`src/rtl/square_node_detector.sv`:
```
// Measures the period of a sampled audio waveform and reports which generator
// note (doi..so) it matches as a one-hot code, with confirmation and silence timeout.
module square_node_detector #(
  parameter int unsigned MID      = 2048,
  parameter int unsigned HYST     = 256,
  parameter int unsigned P_MIN    = 239387,
  parameter int unsigned B_SO_FA  = 270817,
  parameter int unsigned B_FA_MI  = 294781,
  parameter int unsigned B_MI_RE  = 321583,
  parameter int unsigned B_RE_DOI = 360908,
  parameter int unsigned P_MAX    = 402452,
  parameter int unsigned CONFIRM  = 2,
  parameter int unsigned TIMEOUT  = 500000
) (
  input  logic        clk,
  input  logic        rst_n,
  input  logic [11:0] sample,
  input  logic        sample_valid,
  output logic [4:0]  note,
  output logic        note_valid,
  output logic        note_change,
  output logic [19:0] period
);

  typedef enum logic {IDLE, MEASURE} state_t;

  localparam logic [11:0] LVL_HI    = 12'(MID + HYST);
  localparam logic [11:0] LVL_LO    = 12'(MID - HYST);
  localparam logic [19:0] CNT_MAX   = '1;
  localparam logic [2:0]  CONFIRM_N = 3'(CONFIRM);

  localparam logic [4:0] NOTE_NONE = 5'b00000;
  localparam logic [4:0] NOTE_DOI  = 5'b00001;
  localparam logic [4:0] NOTE_RE   = 5'b00010;
  localparam logic [4:0] NOTE_MI   = 5'b00100;
  localparam logic [4:0] NOTE_FA   = 5'b01000;
  localparam logic [4:0] NOTE_SO   = 5'b10000;

  state_t      state;
  logic        lvl;
  logic [19:0] count;
  logic [4:0]  cand;
  logic [2:0]  match;

  logic        rise;
  logic        timeout;
  logic        promote;
  logic [4:0]  cls;

  function automatic logic [4:0] classify(input logic [19:0] p);
    logic [4:0] c;
    if (p < 20'(P_MIN) || p >= 20'(P_MAX)) c = NOTE_NONE;
    else if (p < 20'(B_SO_FA))             c = NOTE_SO;
    else if (p < 20'(B_FA_MI))             c = NOTE_FA;
    else if (p < 20'(B_MI_RE))             c = NOTE_MI;
    else if (p < 20'(B_RE_DOI))            c = NOTE_RE;
    else                                   c = NOTE_DOI;
    return c;
  endfunction

  // NOTE: every signal of this block is assigned on every pass, so no latch can be inferred.
  always_comb begin
    rise    = sample_valid && !lvl && (sample >= LVL_HI);
    timeout = (state == MEASURE) && (count >= 20'(TIMEOUT));
    cls     = classify(count);
    promote = (match == CONFIRM_N) && (cand != note);
  end

  // count restarts at 1 on a rising event so that at the next rising event it
  // holds exactly the number of cycles between the two.
  // NOTE: non-blocking assignments throughout; a later assignment in this block
  // (e.g. the count restart) overrides the default free-running increment.
  always_ff @(posedge clk or negedge rst_n) begin
    if (!rst_n) begin
      state       <= IDLE;
      lvl         <= 1'b0;
      count       <= '0;
      period      <= '0;
      cand        <= NOTE_NONE;
      match       <= '0;
      note        <= NOTE_NONE;
      note_valid  <= 1'b0;
      note_change <= 1'b0;
    end else begin
      if (sample_valid) begin
        if (!lvl && sample >= LVL_HI)     lvl <= 1'b1;
        else if (lvl && sample <= LVL_LO) lvl <= 1'b0;
      end

      count       <= (count == CNT_MAX) ? count : count + 20'd1;
      note_change <= 1'b0;

      if (timeout) begin
        // Silence wins over any pending confirmation; a coincident edge only re-arms.
        state       <= IDLE;
        cand        <= NOTE_NONE;
        match       <= '0;
        note        <= NOTE_NONE;
        note_valid  <= 1'b0;
        note_change <= (note != NOTE_NONE);
        if (rise) begin
          state <= MEASURE;
          count <= 20'd1;
        end
      end else begin
        if (rise) begin
          state <= MEASURE;
          count <= 20'd1;
          if (state == MEASURE) begin
            period <= count;
            if (cls == cand) begin
              match <= (match >= CONFIRM_N) ? CONFIRM_N : match + 3'd1;
            end else begin
              cand  <= cls;
              match <= 3'd1;
            end
          end
        end
        if (promote) begin
          note        <= cand;
          note_valid  <= (cand != NOTE_NONE);
          note_change <= 1'b1;
        end
      end
    end
  end

endmodule
```
`config.mk`:
```
export PLATFORM = asap7
export DESIGN_NAME = square_node_detector
export DESIGN_NICKNAME = d
export VERILOG_FILES = /design/src/rtl/square_node_detector.sv
export SDC_FILE = /design/constraint.sdc
export NUM_CORES = 1
export LEC_CHECK = 0
export BUFFER_PORTS_ARGS = -buffer_cell BUFx2_ASAP7_75t_R
export CAP_MARGIN = 5
export CORE_AREA = 1 1 14.3 14.5
export CORNER = WC
export CTS_BUF_LIST = BUFx4_ASAP7_75t_R BUFx8_ASAP7_75t_R
export DETAILED_ROUTE_END_ITERATION = 7
export DIE_AREA = 0 0 15.3 15.5
export SYNTH_ARGS = -nofsm -noshare
export SYNTH_HDL_FRONTEND = slang
export SYNTH_SLANG_ARGS = --single-unit
```
`constraint.sdc`:
```
# times in ps, capacitances in fF
create_clock -name clk -period 850 [get_ports clk]
set_input_delay 127.5 -clock clk [delete_from_list [all_inputs] [get_ports clk]]
set_output_delay 127.5 -clock clk [all_outputs]
set_load 1 [all_outputs]
```
==> results of run 1 <==
-- logic make-up (layout without fill, tap and decap cells) --
logic type / count (synthesis) / after routing
simple gates: 119 / 119
buf+inv: 83 / 100
xor+xnor: 18 / 18
flops: 56 / 56
other cells: 1 / 56
compound gates: 92 / 92
-- per-stage QoR --
step           utilization (%)  worst slack (ps)  instances  total power, W
3_5_place_dp             31.90             145.0        531       0.0002000
5_1_grt                  32.36             118.2        539       0.0002380
2_1_floorplan                -             214.3        424       0.0001791
4_1_cts                  32.36             141.7        539       0.0002307
3_3_place_gp             31.90             150.6        531       0.0001988
6_report                 32.36             139.6        539       0.0002283
-- synthesized netlist by cell type --
| library cell | instances |
|---|---|
| OR4x1 | 13 |
| NAND2x1 | 31 |
| AO22x1 | 4 |
| OA31x2 | 1 |
| OR5x1 | 6 |
| NOR2x1 | 9 |
| OAI21x1 | 9 |
| AOI21x1 | 10 |
| XOR2x2 | 5 |
| AND2x4 | 1 |
| TIEHIx1 | 1 |
| XNOR2x2 | 12 |
| AOI22x1 | 1 |
| AND5x1 | 6 |
| BUFx2 | 29 |
| NOR3x1 | 1 |
| BUFx3 | 5 |
| DFFASRHQNx1 | 56 |
| INVx1 | 49 |
| XNOR2x1 | 1 |
| AND2x2 | 3 |
| AOI211x1 | 2 |
| AND3x1 | 16 |
| OR3x1 | 19 |
| AO21x1 | 27 |
| OA21x2 | 28 |
| NAND3x1 | 1 |
| AO221x1 | 1 |
| AND4x1 | 5 |
| OR2x2 | 8 |
| OA211x2 | 9 |
-- critical path: stages, from the launching register on --
cell and delay [ps]:
DFFASRHQNx1 148, OR5x1 107, OR4x1 78, OR2x2 51, OR4x1 86, OR3x1 64, NOR3x1 73, AOI21x1 48
OAI21x1 25
-- flip-flops by register name, indices dropped and copies added, names as in the netlist --
register and count:
count 20, period 20, cand 5, note 5, match 2, lvl 1, note_change 1, note_valid 1
state 1
-- per-layer routing --
layer | global-route usage, % | up-vias
M1 | - | 1327
M2 | 10.95 | 1929
M3 | 10.48 | 135
M4 | 1.368 | 30
M5 | 1.368 | 0
M6 | 0 | 0
M7 | 0 | -
-- worst max-delay path by stage --
stage	to	slack, ps	depth (start not counted)
6_report	count[17]	140	8
5_1_grt	count[16]	118	8
4_1_cts	count[17]	142	8
3_5_place_dp	count[17]	145	8
3_3_place_gp	count[17]	151	8
2_1_floorplan	count[11]	214	10
-- area by class of cell --
type | instances | share of cell area [%]
multi-input combinational | 229 | 42.37
clock buffer | 6 | 1.210
inverter | 49 | 3.784
tap | 98 | 5.045
clock inverter | 2 | 0.2059
tie | 56 | 4.324
sequential | 56 | 37.48
timing repair buffer | 43 | 5.586
-- power breakdown --
group | total, W | switching (W) | internal (W)
clock | 0.0000308 | 0.0000188 | 0.0000120
sequential | 0.000103 | 0.0000192 | 0.0000834
combinational | 0.0000948 | 0.0000386 | 0.0000558
==> metrics.cfg, run 1 <==
[placed_design]
gp_congestion = 0.5455
dpl.hpwl_um = 707.6
port_buffers = 41
placed_area_um2 = 55.84

[timing]
setup_viol = 0
relSlewSlack_pct = 35.42
slew_viol_final = 0
hold_viol_final = 0
min_period_ps = 710.4
tns_ps = 0
whs_ps = 47.46
clock_skew_ps = 8.439
rsz0062_at_grt = false
worstMarginPinSlew_ps = 206.7
fmax_ghz = 1.408
fin_crit_sh_pct = 83.58

[logic_synthesis]
syn_area_per_cell_um2 = 0.1354
synth_cell_types = 31
yosys-top-cells-area = DFFASRHQNx1 42%, OA21x2 5.7%, NAND2x1 5.4%, AO21x1 4.7%, INVx1 4.3%
synth_comb_area_leader = simple AND/OR/NAND/NOR gates
synth_compound_area_share_pct = 19.75
synth-adder-area-share_pct = 0
synthSimpleGateAreaFrac_pct = 22.47
ys_ff_latch = 56
synth_seq_area_share_pct = 42.49
ys.warnings.count = 1
synth_top_area_share_pct = 42.49
synthXorXnorAreaFrac_pct = 5.807
synth.largest_area_cell = DFFASRHQNx1
postSynthCellCount = 369
syn-cell-area_um2 = 49.97

[floorplanning]
fp.dieH_um = 15.50
rows = 49
io_pins = 42
initial_utilization_pct = 28.55
die_area_um2 = 237.2
die_w_um = 15.30
design.core.area_um2 = 175.0

[detailed_routing]
wl_m3_um = 514
wl_m2_um = 354
routed_wl_um = 951
wl_per_cell_um = 1.764
post-route-drc-count = 0
vias = 3421
dr.pass1.iters = 4
highest_layer = M5
vias_per_cell = 6.347
wl_m4_um = 58
drtIter0Drc = 112
ant_nets = 0

[clocking]
clockBufferDepth = 2
holdBufCountCts = 0
path_clk_slew_ps = 44
cts_root_buf = BUFx4
cts-resized-gates = 0
cts_num_sinks = 56
cts_buffers = 5
cts_tree = built
cts_htree_levels = 2
clock_latency_ps = 89
postCtsSetupBuffers = 0

[setup_path]
crit_path_start_kind = register
required_ps = 906
worst-endpoint-arrival_ps = 767
rr_worst_depth = 8
critPathKind = reg2reg
reg2reg_slack_ps = 140
r2r_start = count[2]
cp_max_fo = 11
critPathLaunch = count[2]
cp-end-kind = register
rr_endpoint = count[17]

[job]
max_cap_viol_count = 0

[power]
p_per_area_nw_per_um2 = 4030
peakVddDrop_mv = 0.8470
p_leak_nw = 557.6

[cells_and_area]
num-fill-cells = 846
drive_above_1_share_pct = 26.76
final_cell_area_um2 = 56.64
final_cell_mix = 56 x DFFASRHQNx1, 56 x TIEHIx1, 49 x INVx1
final_nets = 455
ff_latch_area_um2 = 21.23
syn2layout_area_growth_pct = 13.36
diodes = 0
multi_input_area_um2 = 24.00

[global_route]
grt_pass1_wl_um = 1558
grt_max_degree = 41
grt.total_usage_pct = 4.979
overflow = 0
grt_pass1_vias = 3234

[min_path]
min-delay-path-class = in2async

[status]
outcome = finished clean

Note: power is estimated with default switching activity, not from simulation.
==> run 2, diff against run 1 <==
ABC_AREA = 1   (was not set)
CORE_AREA = 1 1 15.4 15.6   (was 1 1 14.3 14.5)
DIE_AREA = 0 0 16.4 16.6   (was 0 0 15.3 15.5)
clock period = 620 ps   (was 850 ps; I/O delays follow)
==> metrics.cfg, run 2 <==
[clocking]
cts_htree_levels = 2  ; unchanged
cts_buffers = 5  ; unchanged
cts_num_sinks = 56  ; unchanged
clockBufferDepth = 2  ; unchanged
path_clk_slew_ps = 49  ; +5 ps
cts_root_buf = BUFx4
cts-resized-gates = 0  ; unchanged
cts_tree = built
clock_latency_ps = 88  ; about the same

[logic_synthesis]
ys.warnings.count = 1  ; unchanged
yosysMostFrequentCell = INVx1
yosys_most_used_dff = DFFASRHQNx1
syn-cell-area_um2 = 58.60  ; +17%
synth_seq_area_share_pct = 36.23  ; -6.3 points
ys_ff_latch = 56  ; unchanged
synth_top_area_share_pct = 36.23  ; -6.3 points
yosys-top-cells-area = DFFASRHQNx1 36%, OAI21x1 7.6%, NOR2x1 7.3%, NAND2x1 7.2%, INVx1 5.4%
syn_area_per_cell_um2 = 0.1311  ; -3.2%
synth_common_cells = 72 x INVx1, 56 x DFFASRHQNx1, 49 x NOR2x1
ys_async_sr_fraction_pct = 100.0  ; unchanged
synth_cell_types = 36  ; +16%
postSynthCellCount = 447  ; +21%
synth.largest_area_cell = DFFASRHQNx1

[floorplanning]
rows = 53  ; +8.2%
initial_utilization_pct = 28.51  ; -0.039 points
design.core.area_um2 = 205.5  ; +17%
io_pins = 42  ; unchanged
die_w_um = 16.40  ; +7.2%
die_area_um2 = 272.2  ; +15%
fp.dieH_um = 16.60  ; +7.1%

[power]
finalPower_w = 0.0002798  ; +23%
p_per_area_nw_per_um2 = 4187  ; +3.9%
peakVddDrop_mv = 1.284  ; +52%
p_leak_nw = 743.3  ; +33%

[timing]
slew_viol_final = 0  ; unchanged
tns_ps = 0  ; unchanged
min_period_ps = 597.8  ; -112.6 ps
relSlewSlack_pct = 36.31  ; +0.89 points
rsz0062_at_grt = false
clock_skew_ps = 7.031  ; -1.408 ps
hold_viol_final = 0  ; unchanged
worstMarginPinSlew_ps = 203.8  ; -2.860 ps
fmax_ghz = 1.673  ; +19%
setup_viol = 0  ; unchanged
fin_crit_sh_pct = 96.41  ; +13 points

[cells_and_area]
syn2layout_area_growth_pct = 14.03
drive_above_1_share_pct = 25.55  ; -1.2 points
fin_util_pct = 32.51  ; +0.15 points
final_common_cell = INVx1
finalNonFillerCells = 654  ; +21%
final_nets = 562  ; +24%
diodes = 0  ; unchanged
final_cell_mix = 72 x INVx1, 57 x BUFx2, 56 x DFFASRHQNx1, 56 x TIEHIx1, 49 x NOR2x1
top_regs = count (20), period (20)

[setup_path]
cp_max_fo = 7  ; -4
critPathKind = reg2reg
r2r_start = count[17]
rr_endpoint = match[1]
required_ps = 681  ; -225 ps
crit_path_start_kind = register
worst-endpoint-arrival_ps = 659  ; -108 ps
reg2reg_slack_ps = 22  ; -117 ps
rr_worst_depth = 11  ; +3
cp-end-kind = register

[detailed_routing]
routed_wl_um = 1054  ; +11%
vias = 3881  ; +13%
post-route-drc-count = 0  ; unchanged
wl_per_cell_um = 1.612  ; -8.7%
vias_per_cell = 5.934  ; -6.5%
drtIter0Drc = 150  ; +34%
ant_nets = 0  ; unchanged
dr.pass1.iters = 2  ; -2

[global_route]
grt.total_usage_pct = 4.882  ; -0.097 points
grt_pass1_vias = 3749  ; +16%
overflow = 0  ; unchanged
grt_pass1_wl_um = 1755  ; +13%
grt_max_degree = 41  ; unchanged

[placed_design]
port_buffers = 41  ; unchanged
dp_cells = 644  ; +21%
gp_congestion = 0.5932  ; +8.7%
dpl.hpwl_um = 857.8  ; +21%

[status]
outcome = finished clean

[min_path]
min-delay-path-class = in2async

[job]
max_cap_viol_count = 0  ; unchanged

run 2: cell count changes in the layout (fill, tap and decap cells not counted), sizes merged, moves of 12 or more:
cell,before,now
NOR2,9,56
OAI21,9,38
INV,51,84
NAND3,1,14
OA21,28,16
BUF,49,68
OR3,19,6
XNOR2,13,0
NAND2,31,52
run 2: repair_timing:
| item | in CTS | in global routing |
|---|---|---|
| endpoints found under the setup margin | 0 | 1 |
| hold buffers | 0 | 0 |
| setup buffers | 0 | 2 |
run 2: kinds of logic after synthesis:
family	after synthesis	share of synthesized area, %
buffers and inverters	106	11.45
and+or+nand+nor	165	28.74
AOI/OAI and AO/OA	104	19.38
other	1	0.07465
DFF	56	36.23
xor gates and xnor gates	15	4.130
run 2: worst max-delay path by stage:
stage / from / endpoint / slack, ps / cells past startpoint
3_3_place_gp: count[17] / match[1] / 32 / 11
4_1_cts: count[12] / match[1] / 20 / 10
6_report: count[17] / match[1] / 22 / 11
2_1_floorplan: count[3] / count[10] / 78 / 11
5_1_grt: count[8] / match[1] / 2 / 11
3_5_place_dp: count[17] / match[1] / 27 / 11
run 2: metal layers:
layer	wire length, µm	global-route usage (%)	vias up
M1	-	-	1540
M2	432	11.41	2137
M3	512	9.522	158
M4	63	1.095	46
M5	46	1.828	0
M6	0	0	0
M7	0	0	-
run 2: final cells by class:
type                    instances  area (µm²)
clock buffers                   5      0.5103
clock inverters                 3      0.2770
fillers                       982       138.7
inverters                      81       3.703
multi-input cells             284       30.62
flip-flops and latches         56       21.23
well taps                     106       3.091
tie cells                      56       2.449
repair buffers                 63       4.943
run 2: critical path, stage by stage (launching register included):
cell	delay (ps)
DFFASRHQNx1	150
INVx2	31
NAND2x2	36
NOR2x1	25
NAND2x1	33
NOR3x1	33
NOR2x2	34
NAND3x2	25
XOR2x2	53
NAND2x1	19
OAI21x1	63
AND3x2	65
run 2: where the power goes:
| group | leakage, nW | internal (W) | switching (W) | total [W] |
|---|---|---|---|---|
| clock | 12.8 | 0.0000138 | 0.0000283 | 0.0000421 |
| sequential | 114 | 0.0000913 | 0.0000149 | 0.000106 |
| combinational | 617 | 0.0000625 | 0.0000683 | 0.000131 |
| total | 743 | 0.000168 | 0.000111 | 0.000280 |
run 2: stage by stage:
step | cell area, µm² | hold slack (ps) | setup slack, ps
6_report | 66.82 | 21.86 | 22.23
5_1_grt | 66.82 | 24.95 | 2.187
4_1_cts | 66.53 | 25.05 | 19.51
3_5_place_dp | 65.74 | 83.85 | 27.42
3_3_place_gp | 65.74 | 83.04 | 31.77
2_1_floorplan | 61.00 | 64.75 | 78.39
